`config.mk`:
```
export PLATFORM = asap7
export DESIGN_NAME = picobello_dummy_err_slv
export DESIGN_NICKNAME = d
export VERILOG_FILES = /design/src/rtl/picobello_dummy_err_slv.sv
export SDC_FILE = /design/constraint.sdc
export NUM_CORES = 1
export LEC_CHECK = 0
export ABC_AREA = 1
export BUFFER_PORTS_ARGS = -buffer_cell BUFx2_ASAP7_75t_R
export CAP_MARGIN = 10
export CORE_ASPECT_RATIO = 1.75
export CORE_UTILIZATION = 46
export CORNER = TC
export DETAILED_ROUTE_END_ITERATION = 12
export PLACE_DENSITY = 0.82
export SETUP_SLACK_MARGIN = 30.0
export SLEW_MARGIN = 10
export SYNTH_ARGS = -nofsm -noshare
export SYNTH_HDL_FRONTEND = slang
export SYNTH_SLANG_ARGS = --single-unit
```
`constraint.sdc`:
```
# times in ps, capacitances in fF
create_clock -name clk_i -period 300 [get_ports clk_i]
set_clock_uncertainty 15 [all_clocks]
set_input_delay 45 -clock clk_i [delete_from_list [all_inputs] [get_ports clk_i]]
set_output_delay 45 -clock clk_i [all_outputs]
set_load 2 [all_outputs]
```
`src/rtl/picobello_dummy_err_slv.sv`:
```
// picobello_dummy_err_slv
//
// Error endpoint for dummy (non-existent) mesh tiles. It sits behind the NoC
// router port and answers every stray AXI-style transaction with an error
// response, so a requester that wanders into an empty tile never hangs.
//
// Ports
//    clk_i, rst_i                        clock, async active-high reset
//    aw_valid_i/aw_ready_o, aw_id_i      write address (aw_len is not needed)
//    w_valid_i/w_ready_o, w_last_i       write data (payload is discarded)
//    b_valid_o/b_ready_i, b_id_o, b_resp_o
//    ar_valid_i/ar_ready_o, ar_id_i, ar_len_i
//    r_valid_o/r_ready_i, r_id_o, r_data_o, r_resp_o, r_last_o
//    err_cnt_o                           saturating count of terminated transactions
//
// Build option: define PICOBELLO_DUMMY_ERR_CNT_EN to implement err_cnt_o.
// Without it err_cnt_o is tied to zero and the counter is not built.
//
// Write FSM
//    state  | meaning
//    W_IDLE | aw_ready_o high, waiting for a write address
//    W_DATA | w_ready_o high, draining beats until w_last_i
//    W_RESP | b_valid_o high with the captured ID
// Read FSM
//    state  | meaning
//    R_IDLE | ar_ready_o high, waiting for a read address
//    R_DATA | r_valid_o high, one zero beat per handshake, len+1 beats

module picobello_dummy_err_slv #(
   parameter int unsigned IdWidth   = 4,
   parameter int unsigned DataWidth = 64,
   parameter logic [1:0]  ErrResp   = 2'b11
) (
   input  logic                 clk_i,
   input  logic                 rst_i,
   input  logic                 aw_valid_i,
   output logic                 aw_ready_o,
   input  logic [IdWidth-1:0]   aw_id_i,
   input  logic                 w_valid_i,
   output logic                 w_ready_o,
   input  logic                 w_last_i,
   output logic                 b_valid_o,
   input  logic                 b_ready_i,
   output logic [IdWidth-1:0]   b_id_o,
   output logic [1:0]           b_resp_o,
   input  logic                 ar_valid_i,
   output logic                 ar_ready_o,
   input  logic [IdWidth-1:0]   ar_id_i,
   input  logic [7:0]           ar_len_i,
   output logic                 r_valid_o,
   input  logic                 r_ready_i,
   output logic [IdWidth-1:0]   r_id_o,
   output logic [DataWidth-1:0] r_data_o,
   output logic [1:0]           r_resp_o,
   output logic                 r_last_o,
   output logic [15:0]          err_cnt_o
);

   typedef enum logic [1:0] {W_IDLE, W_DATA, W_RESP} w_state_e;
   typedef enum logic       {R_IDLE, R_DATA}         r_state_e;

   w_state_e           w_state_q, w_state_d;
   r_state_e           r_state_q, r_state_d;
   logic [IdWidth-1:0] w_id_q;
   logic [IdWidth-1:0] r_id_q;
   logic [7:0]         r_len_q;
   logic [7:0]         r_cnt_q;
   logic               rdy_en_q;

   logic aw_hs, w_hs, b_hs, ar_hs, r_hs, r_done_hs;

   // Address readies stay low during reset and rise on the first edge after
   // release, so nothing is accepted while the block is still coming up.
   always_ff @(posedge clk_i or posedge rst_i) begin
      if (rst_i) rdy_en_q <= 1'b0;
      else       rdy_en_q <= 1'b1;
   end

   assign aw_hs     = aw_valid_i & aw_ready_o;
   assign w_hs      = w_valid_i & w_ready_o;
   assign b_hs      = b_valid_o & b_ready_i;
   assign ar_hs     = ar_valid_i & ar_ready_o;
   assign r_hs      = r_valid_o & r_ready_i;
   assign r_done_hs = r_hs & r_last_o;

   // ---------------- write path ----------------
   always_ff @(posedge clk_i or posedge rst_i) begin
      if (rst_i) begin
         w_state_q <= W_IDLE;
         w_id_q    <= '0;
      end else begin
         w_state_q <= w_state_d;
         if (aw_hs) w_id_q <= aw_id_i;
      end
   end

   always_comb begin
      w_state_d  = w_state_q;
      aw_ready_o = 1'b0;
      w_ready_o  = 1'b0;
      b_valid_o  = 1'b0;
      case (w_state_q)
         W_IDLE: begin
            aw_ready_o = rdy_en_q;
            if (aw_hs) w_state_d = W_DATA;
         end
         W_DATA: begin
            w_ready_o = 1'b1;
            if (w_hs && w_last_i) w_state_d = W_RESP;
         end
         W_RESP: begin
            b_valid_o = 1'b1;
            if (b_ready_i) w_state_d = W_IDLE;
         end
         default: w_state_d = W_IDLE;
      endcase
   end

   assign b_id_o   = w_id_q;
   assign b_resp_o = ErrResp;

   // ---------------- read path ----------------
   always_ff @(posedge clk_i or posedge rst_i) begin
      if (rst_i) begin
         r_state_q <= R_IDLE;
         r_id_q    <= '0;
         r_len_q   <= '0;
         r_cnt_q   <= '0;
      end else begin
         r_state_q <= r_state_d;
         if (ar_hs) begin
            r_id_q  <= ar_id_i;
            r_len_q <= ar_len_i;
            r_cnt_q <= '0;
         end else if (r_hs) begin
            // Wraps 255->0 only on the final beat of a 256-beat burst,
            // when the FSM is leaving R_DATA anyway.
            r_cnt_q <= r_cnt_q + 8'd1;
         end
      end
   end

   always_comb begin
      r_state_d  = r_state_q;
      ar_ready_o = 1'b0;
      r_valid_o  = 1'b0;
      case (r_state_q)
         R_IDLE: begin
            ar_ready_o = rdy_en_q;
            if (ar_hs) r_state_d = R_DATA;
         end
         R_DATA: begin
            r_valid_o = 1'b1;
            if (r_ready_i && r_last_o) r_state_d = R_IDLE;
         end
         default: r_state_d = R_IDLE;
      endcase
   end

   assign r_id_o   = r_id_q;
   assign r_data_o = '0;
   assign r_resp_o = ErrResp;
   assign r_last_o = (r_state_q == R_DATA) && (r_cnt_q == r_len_q);

   // ---------------- error counter ----------------
`ifdef PICOBELLO_DUMMY_ERR_CNT_EN
   logic [15:0] err_cnt_q;
   logic [1:0]  err_inc;
   logic [16:0] err_sum;

   assign err_inc = {1'b0, b_hs} + {1'b0, r_done_hs};
   assign err_sum = {1'b0, err_cnt_q} + {15'd0, err_inc};

   always_ff @(posedge clk_i or posedge rst_i) begin
      if (rst_i)           err_cnt_q <= '0;
      else if (err_sum[16]) err_cnt_q <= 16'hFFFF;
      else                 err_cnt_q <= err_sum[15:0];
   end

   assign err_cnt_o = err_cnt_q;
`else
   assign err_cnt_o = '0;
`endif

endmodule
```
==> run summary, run 1 <==
Status -> complete, but fails checks
Failing checks -> negative setup slack
Async set-reset flop share out of synthesis -> 100%
# DRC -> 0
Starting Density -> 47.4%
Synth cell types -> 27
Most common cell after layout, fill and taps aside -> TIELOx1
Clock Sinks -> 28
Average wire per standard cell -> 1.32 µm
Slew @ Worst Pin -> 88.8 ps
Average size of a mapped cell -> 0.123 µm²
Placed cell area -> 30.8 µm²
I/O pin count -> 122
Sequential-to-total area share from yosys stat -> 38.8%
First-pass GRT wire length -> 826 µm
Pwr Total -> 548 µW
Worst-path fanout max -> 2
TritonCTS buffer count -> 3
Die Y -> 12.2 µm
Finished Layout Cells -> 399
Initial DRC count -> 52
Register-to-register setup slack -> 60 ps
Worst-path clk slew -> 44 ps
Commonest cells after routing, fill and taps aside -> TIELOx1 (80), BUFx2 (59), TIEHIx1 (33)
Row count -> 37
Slowest stage cell on the critical path -> DFFASRHQNx1
Crit path launch -> r_len_q[3]
H-tree depth -> 1
Crit path to -> r_last_o
Ys flop type -> DFFASRHQNx1
Final Hold Vio Count -> 0
Layout fillers -> 326
Reg-to-reg startpoint -> r_state_q
Clk buf depth -> 2
Worst Hold Class -> in2reg
# nets final -> 351
Clock Latency Late Sink -> 52 ps
Final setup margin -> -4.66 ps
Maximum VDD drop -> 5.74 mV
# diodes -> 0
Vias in the first global route -> 1,983
Final ANT Viol Nets -> 0
Gate Count Post-Synth -> 223
Kind of critical path -> reg2out
#FFs+latches synth -> 28
Worst rel slew slack -> 72.3%
Full die area -> 95.5 µm²
WP data required -> 240 ps
Placed insts -> 361
Dpl hpwl -> 416 µm
Setup violators final -> 1
RSZ-0062 raised after global routing -> yes
CP max stage delay -> 73 ps
Final period utilization -> 102%
IO Port Bufs -> 37
Pwr/cell area -> 16,100 nW/µm²
YS warnings -> 1
Arrival time worst endpoint -> 245 ps
CTS tree -> built
Via density -> 4.56
CORE AREA -> 57.7 µm²
Crit path time final -> 305 ps
Clock root buffer master -> BUFx2
Vias -> 1,818
DRT Pass-1 Iters -> 3
Die width -> 7.83 µm
Design Area, Final -> 34.0 µm²
Reg area -> 10.6 µm²
Multi-input combinational cell area -> 9.26 µm²
GRT Total Usage -> 6.70%
Share of cells above drive strength 1 -> 32.0%
Overflow after GRT -> 0
GPL Wtd Cong -> 0.538
Post-Syn Area -> 27.4 µm²
Crit. End Element -> output pin
Critical-path cell list -> XNOR2x2 > NAND2x1 > NOR2x1 > NAND2x1 > NOR2x1 > BUFx3
WL final -> 525 µm
Critical path startpoint category -> flop
Area growth, synth to finish -> 24.1%
Peak Freq -> 3280 MHz
Static Leak -> 0.0202 µW
Register-to-Register Path Depth -> 5
Slew Viols, Final -> 0
R2R Path End -> r_cnt_q[6]
Pin count of the biggest net entering global routing -> 29
Max-cap violations -> 0
==> worst max-delay path: cells and delay by family, from the launching register on <==
| kind | cells | cell delay, ps |
|---|---|---|
| flip-flops | 1 | 73 |
| AND/OR/NAND/NOR | 4 | 59 |
| XOR/XNOR | 1 | 40 |
| buffers and inverters | 1 | 20 |
==> through the flow <==
step                setup WS [ps]  hold slack, ps  setup TNS, ps  utilization (%)
global placement             46.2            50.3              0             53.3
CTS                         -8.83           0.274          -8.83             56.9
detailed placement           42.7            53.6              0             53.3
global route                -16.7           0.749          -16.7             58.9
finish                      -4.66            2.54          -4.66             58.9
floorplan                    62.4            37.9              0                -
==> synthesized netlist by cell type (all sizes together) (2+ instances only) <==
cell type   n  area (µm²)
BUF        89        6.72
DFFASRHQN  28        10.6
AO21       19        1.66
INV        18       0.860
NOR2       16        1.52
AND3       14        1.36
NAND2      14        1.40
XNOR2       8        1.30
AND2        3       0.262
AOI21       3       0.350
NOR3        2       0.321
OAI21       2       0.233
OR3         2       0.175
==> cell type report <==
class,instances,area share (%)
clock buffers,3,0.644
inverters,18,2.53
multi-input cells,86,27.3
flip-flops and latches,28,31.2
well taps,74,6.35
tie cells,113,14.5
repair buffers,77,17.4
==> flip-flops by register name, indices dropped and copies added (netlist names) <==
register / flops
b_id_o: 4
w_state_q: 2
r_id_o: 4
r_len_q: 8
r_cnt_q: 8
rdy_en_q: 1
r_state_q: 1
==> report_power, final <==
group,internal (µW),switching (µW)
registers,172,30.3
logic,160,145
clock network,10.5,31.1
==> repair_timing <==
action	4_1_cts	5_1_grt
setup endpoints to repair	3	3
hold buffers	14	6
resized for setup	2	2
setup buffers	9	6
endpoints found under the hold margin	12	7
pin swaps	3	1
==> cell families (layout without fill, tap and decap cells) <==
| group | Yosys count | after routing | share of synthesized area [%] |
|---|---|---|---|
| AO/OA/AOI/OAI | 26 | 26 | 9.00 |
| XOR/XNOR | 8 | 8 | 4.74 |
| buffers and inverters | 107 | 98 | 27.7 |
| flip-flops | 28 | 28 | 38.8 |
| other | 2 | 113 | 0.320 |
| AND/OR/NAND/NOR | 52 | 52 | 19.4 |
==> metal layers <==
metal,vias up,GRT usage [%],wire length (µm)
M1,695,-,-
M2,903,10.8,141
M3,160,13.3,250
M4,60,5.00,84
M5,0,3.98,48
M6,0,0,0
M7,-,0,0
==> worst min path at each step <==
| stage | startpoint | end | slack (ps) | cells after the start |
|---|---|---|---|---|
| floorplan | ar_len_i[0] | r_len_q[0] | 38 | 1 |
| global placement | r_cnt_q[5] | r_cnt_q[5] | 50 | 1 |
| detailed placement | r_cnt_q[5] | r_cnt_q[5] | 54 | 1 |
| CTS | aw_id_i[1] | b_id_o[1] | 0.3 | 3 |
| global route | aw_id_i[2] | b_id_o[2] | 0.7 | 3 |
| finish | aw_id_i[2] | b_id_o[2] | 3 | 3 |
Power figures use the tool's default switching activity.
==> run 2: changes to the inputs <==
--- a/config.mk
+++ b/config.mk
@@ -8,7 +8,7 @@
 export ABC_AREA = 1
 export BUFFER_PORTS_ARGS = -buffer_cell BUFx2_ASAP7_75t_R
 export CAP_MARGIN = 10
-export CORE_ASPECT_RATIO = 1.75
+export CORE_ASPECT_RATIO = 1.5
 export CORE_UTILIZATION = 46
 export CORNER = TC
 export DETAILED_ROUTE_END_ITERATION = 12
==> run summary, run 2 (synthesis results as in run 1) <==
Average wire per standard cell -> 1.33 µm
Pin count of the biggest net entering global routing -> 29
Net Switching -> 205 µW
Share of cells above drive strength 1 -> 29.8%
Final period utilization -> 102%
Kind of critical path -> reg2out
Crit path time final -> 307 ps
Static Leak -> 0.0193 µW
Pwr Total -> 541 µW
Clk buf depth -> 2
Comb power frac -> 54.6%
Clock power frac -> 7.8%
Dpl hpwl -> 416 µm
Slew Viols, Final -> 0
Vias in the first global route -> 1,945
Design Area, Final -> 33.0 µm²
WL final -> 509 µm
Slew @ Worst Pin -> 86.2 ps
Status -> complete, but fails checks
Placed cell area -> 30.7 µm²
Clock root buffer master -> BUFx2
Final ANT Viol Nets -> 0
Arrival time worst endpoint -> 247 ps
Multi-input combinational cell area -> 9.26 µm²
First-pass GRT wire length -> 809 µm
Most common cell after layout, fill and taps aside -> TIELOx1
Die width -> 8.30 µm
Worst Hold Class -> in2async
Placed insts -> 356
H-tree depth -> 1
Reg power frac -> 37.6%
WP data required -> 240 ps
Max-cap violations -> 0
Worst-path clk slew -> 45 ps
Utilization after layout -> 57.4%
Critical path startpoint category -> flop
Clock Sinks -> 28
M2 WL -> 133 µm
Final hold slack -> 0.542 ps
Peak Freq -> 3260 MHz
# nets final -> 341
Layout fillers -> 330
Clock Latency Late Sink -> 52 ps
Worst-path fanout max -> 2
Full die area -> 95.0 µm²
Final Hold Vio Count -> 0
Row count -> 34
Int Pwr -> 336 µW
Failing checks -> negative setup slack
Overflow after GRT -> 0
Worst rel slew slack -> 73.1%
Vias -> 1,788
Via density -> 4.67
Final setup margin -> -6.82 ps
Die Y -> 11.4 µm
Top Registers -> r_cnt_q x8, r_len_q x8
Switching Fraction -> 37.9%
Starting Density -> 47.6%
Critical-path cell list -> XNOR2x2 > NAND2x1 > NOR2x1 > NAND2x1 > NOR2x1 > BUFx2
Slowest stage cell on the critical path -> DFFASRHQNx1
GPL Wtd Cong -> 0.523
Pwr/cell area -> 16,400 nW/µm²
DRT Pass-1 Iters -> 3
Reg area -> 10.6 µm²
Commonest cells after routing, fill and taps aside -> TIELOx1 (80), BUFx2 (52), TIEHIx1 (33)
# diodes -> 0
Area growth, synth to finish -> 20.7%
RSZ-0062 raised after global routing -> yes
TritonCTS buffer count -> 3
Maximum VDD drop -> 3.85 mV
Routed wl M4 -> 93 µm
IO Port Bufs -> 37
GRT Total Usage -> 6.60%
CORE AREA -> 57.5 µm²
Finished Layout Cells -> 383
Setup violators final -> 1
CTS tree -> built
I/O pin count -> 122
CP max stage delay -> 70 ps
Initial DRC count -> 14
WL M3 -> 240 µm
# DRC -> 0
Crit. End Element -> output pin
run 2: area by class of cell:
cell class	count	area share (%)
well taps	68	6.00
multi-input cells	86	28.0
tie cells	113	15.0
flip-flops and latches	28	32.1
clock buffers	3	0.662
repair buffers	67	15.6
inverters	18	2.60
run 2: path summary, 6_finish.rpt:
check / start / end / slack [ps] / cells after the start
worst max-delay path: r_cnt_q[1] / r_last_o / -7 / 6
worst min-delay path: rst_i / r_len_q[1] / 0.5 / 3
worst max register to register: rdy_en_q / r_cnt_q[5] / 44 / 5
min in group clk_i: aw_id_i[0] / b_id_o[0] / 1 / 3
worst min register to register: b_id_o[2] / b_id_o[2] / 52 / 2
max in group asynchronous: rst_i / r_id_o[2] / 241 / 3
run 2: layer usage:
layer / track usage [%] / part of all wire [%] / vias up
M1: - / - / 675
M2: 10.2 / 26 / 893
M3: 13.6 / 47 / 168
M4: 5.40 / 18 / 52
M5: 3.37 / 8.3 / 0
M6: 0 / 0 / 0
M7: 0 / 0 / -
run 2: metrics by stage:
step,setup WS [ps],TNS [ps]
after floorplan,62.4,0
after global placement,45.7,0
after detailed placement,44.2,0
after CTS,-8.80,-8.80
after global routing,-13.5,-13.5
final,-6.82,-6.82
run 2: power by group through the flow:
| stage | Sequential (µW) | Clock (µW) | Combinational, µW |
|---|---|---|---|
| floorplan | 213 | 0 | 223 |
| global placement | 213 | 0 | 251 |
| detailed placement | 215 | 0 | 254 |
| CTS | 204 | 42.3 | 281 |
| global route | 207 | 44.8 | 309 |
| finish | 204 | 41.9 | 295 |
run 2: what timing repair did:
item / 4_1_cts / 5_1_grt
gates resized for setup: 1 / 2
hold buffers: 12 / 0
endpoints found under the hold margin: 10 / 0
setup buffers: 8 / 4
endpoints found under the setup margin: 3 / 3
gates cloned: 0 / 0
run 2: worst max-delay path: cells and delay by family, from the launching register on:
kind / cells / cell delay [ps]
flip-flops: 1 / 70
AND/OR/NAND/NOR: 4 / 61
XOR/XNOR: 1 / 40
buffers and inverters: 1 / 23
==> run 3: changes to the inputs <==
--- a/config.mk
+++ b/config.mk
@@ -5,7 +5,6 @@
 export SDC_FILE = /design/constraint.sdc
 export NUM_CORES = 1
 export LEC_CHECK = 0
-export ABC_AREA = 1
 export BUFFER_PORTS_ARGS = -buffer_cell BUFx2_ASAP7_75t_R
 export CAP_MARGIN = 10
 export CORE_ASPECT_RATIO = 1.5
@@ -13,6 +12,7 @@
 export CORNER = TC
 export DETAILED_ROUTE_END_ITERATION = 12
 export PLACE_DENSITY = 0.82
+export RECOVER_POWER = 50
 export SETUP_SLACK_MARGIN = 30.0
 export SLEW_MARGIN = 10
 export SYNTH_ARGS = -nofsm -noshare
==> run summary, run 3 <==
Status -> complete, but fails checks
Failing checks -> negative setup slack
Synth top area share -> 40.1%
Maximum VDD drop -> 3.93 mV
Gate Count Post-Synth -> 215
Worst rel slew slack -> 52.8%
Average size of a mapped cell -> 0.123 µm²
Cell taking the most area after synthesis -> DFFASRHQNx1
TritonCTS buffer count -> 3
CTS tree -> built
Crit path time final -> 308 ps
Slew @ Worst Pin -> 151 ps
Async set-reset flop share out of synthesis -> 100%
Worst-path clk slew -> 48 ps
# nets final -> 341
Final setup margin -> -8.31 ps
Dpl hpwl -> 374 µm
Commonest cells after routing, fill and taps aside -> TIELOx1 (80), BUFx2 (62), TIEHIx1 (33)
Layout fillers -> 297
Area growth, synth to finish -> 23.1%
Final period utilization -> 103%
Sequential-to-total area share from yosys stat -> 40.1%
Top Registers -> r_cnt_q x8, r_len_q x8
Ys flop type -> DFFASRHQNx1
Switching Fraction -> 34.4%
Starting Density -> 46.9%
First-pass GRT wire length -> 776 µm
Ranking of synthesized cells by area -> DFFASRHQNx1 (40%), BUFx2 (23%), NAND2x1 (6.3%)
Clock root buffer master -> BUFx2
Static Leak -> 0.0200 µW
CORE AREA -> 56.5 µm²
WP data required -> 240 ps
Peak Freq -> 3240 MHz
Pwr/cell area -> 17,500 nW/µm²
#FFs+latches synth -> 28
Worst Hold Class -> in2reg
IO Port Bufs -> 37
GPL Wtd Cong -> 0.537
# diodes -> 0
Clk buf depth -> 2
Net Switching -> 196 µW
Average wire per standard cell -> 1.31 µm
Most instantiated cells after synthesis -> BUFx2 (85), DFFASRHQNx1 (28), NAND2x1 (19)
Reg power frac -> 40.2%
Slew Viols, Final -> 0
Post-Syn Area -> 26.5 µm²
Most common cell after layout, fill and taps aside -> TIELOx1
Comb power frac -> 52.0%
Die width -> 8.19 µm
Vias in the first global route -> 1,831
Full die area -> 92.5 µm²
# DRC -> 0
Die Y -> 11.3 µm
I/O pin count -> 122
Initial DRC count -> 50
YS warnings -> 1
Critical path startpoint category -> flop
WL final -> 502 µm
Placed cell area -> 29.4 µm²
Final ANT Viol Nets -> 0
Setup violators final -> 1
Clock Sinks -> 28
Synth cell types -> 25
Design Area, Final -> 32.6 µm²
Arrival time worst endpoint -> 248 ps
Max-cap violations -> 0
Share of cells above drive strength 1 -> 36.7%
Pin count of the biggest net entering global routing -> 35
Most frequent cell after synthesis -> BUFx2
Clock Latency Late Sink -> 53 ps
Clock power frac -> 7.9%
RSZ-0062 raised after global routing -> yes
H-tree depth -> 1
Crit. End Element -> output pin
DRT Pass-1 Iters -> 2
Vias -> 1,830
Int Pwr -> 374 µW
Via density -> 4.77
Row count -> 34
GRT Total Usage -> 6.48%
Overflow after GRT -> 0
Final Hold Vio Count -> 0
Worst-path fanout max -> 2
Fin Setup TNS -> -8.31 ps
Kind of critical path -> reg2out
-- run 3: changes by cell type after synthesis, moves of 3 or more --
cell,before,now
OA21x2,1,16
NOR2x1,14,0
AO21x1,19,0
NAND2x2,3,0
OAI21x1,2,5
NAND2x1,11,19
AND3x1,12,6
-- run 3: path summary, 6_finish.rpt --
kind / from / to / slack [ps] / depth (start not counted)
worst max-delay path: r_len_q[2] / r_last_o / -8 / 4
worst min-delay path: w_valid_i / w_state_q[0] / 3 / 3
worst max register to register: r_state_q / r_id_o[1] / 23 / 5
worst min register to register: b_id_o[0] / b_id_o[0] / 53 / 2
max in group asynchronous: rst_i / rdy_en_q / 161 / 4
min in group asynchronous: rst_i / r_len_q[5] / 14 / 3
-- run 3: power by group through the flow --
stage / sequential (µW) / combinational (µW) / clock (µW)
6_report: 229 / 297 / 44.8
5_1_grt: 232 / 310 / 48.0
4_1_cts: 230 / 279 / 45.5
3_5_place_dp: 243 / 243 / 0
3_3_place_gp: 242 / 240 / 0
2_1_floorplan: 236 / 224 / 0
-- run 3: timing repair --
item                       4_1_cts  5_1_grt
pin swaps                        2        3
resized for setup                2        0
hold buffers                    20        1
setup buffers                    9        7
hold endpoints to repair        28        1
setup endpoints to repair        3        4
-- run 3: kinds of logic after synthesis --
kind of cell | synth area share, %
AND/OR/NAND/NOR | 14.5
other | 0.330
AO/OA/AOI/OAI | 10.7
XOR/XNOR | 5.45
buffers and inverters | 29.0
flip-flops | 40.1
-- run 3: area by class of cell --
type	count	area (µm²)	area share [%]
Clock buffer	3	0.219	0.671
Clock inverter	1	0.0729	0.224
Inverter	17	0.773	2.37
Multi-Input combinational cell	77	8.12	24.9
Sequential cell	28	10.6	32.6
Tap cell	68	1.98	6.08
Tie cell	113	4.94	15.2
Timing Repair Buffer	77	5.88	18.0
-- run 3: worst max-delay path, stage by stage (launching register included) --
cell and delay (ps):
DFFASRHQNx1 74, XNOR2x2 34, AND4x1 31, AND4x1 34
BUFx3 22
-- run 3: metrics by stage --
stage	worst slack (ps)	utilization (%)	hold WS, ps	power, µW	std cells
floorplan	49.3	-	36.6	459	326
detailed placement	34.0	52.1	55.8	486	343
finish	-8.31	57.7	3.46	571	384
global route	-14.8	57.7	1.85	590	384
CTS	-12.8	56.6	0.436	555	376
global placement	38.4	52.1	54.9	482	343
-- run 3: routing by layer --
| layer | routed length (µm) | global-route usage [%] | share of wire, % | vias to the layer above |
|---|---|---|---|---|
| M4 | 77 | 4.23 | 15 | 61 |
| M2 | 146 | 11.3 | 29 | 930 |
| M6 | 0 | 0 | 0 | 0 |
| M7 | 0 | 0 | 0 | - |
| M3 | 220 | 11.8 | 44 | 159 |
| M1 | - | - | - | 680 |
| M5 | 58 | 5.24 | 12 | 0 |
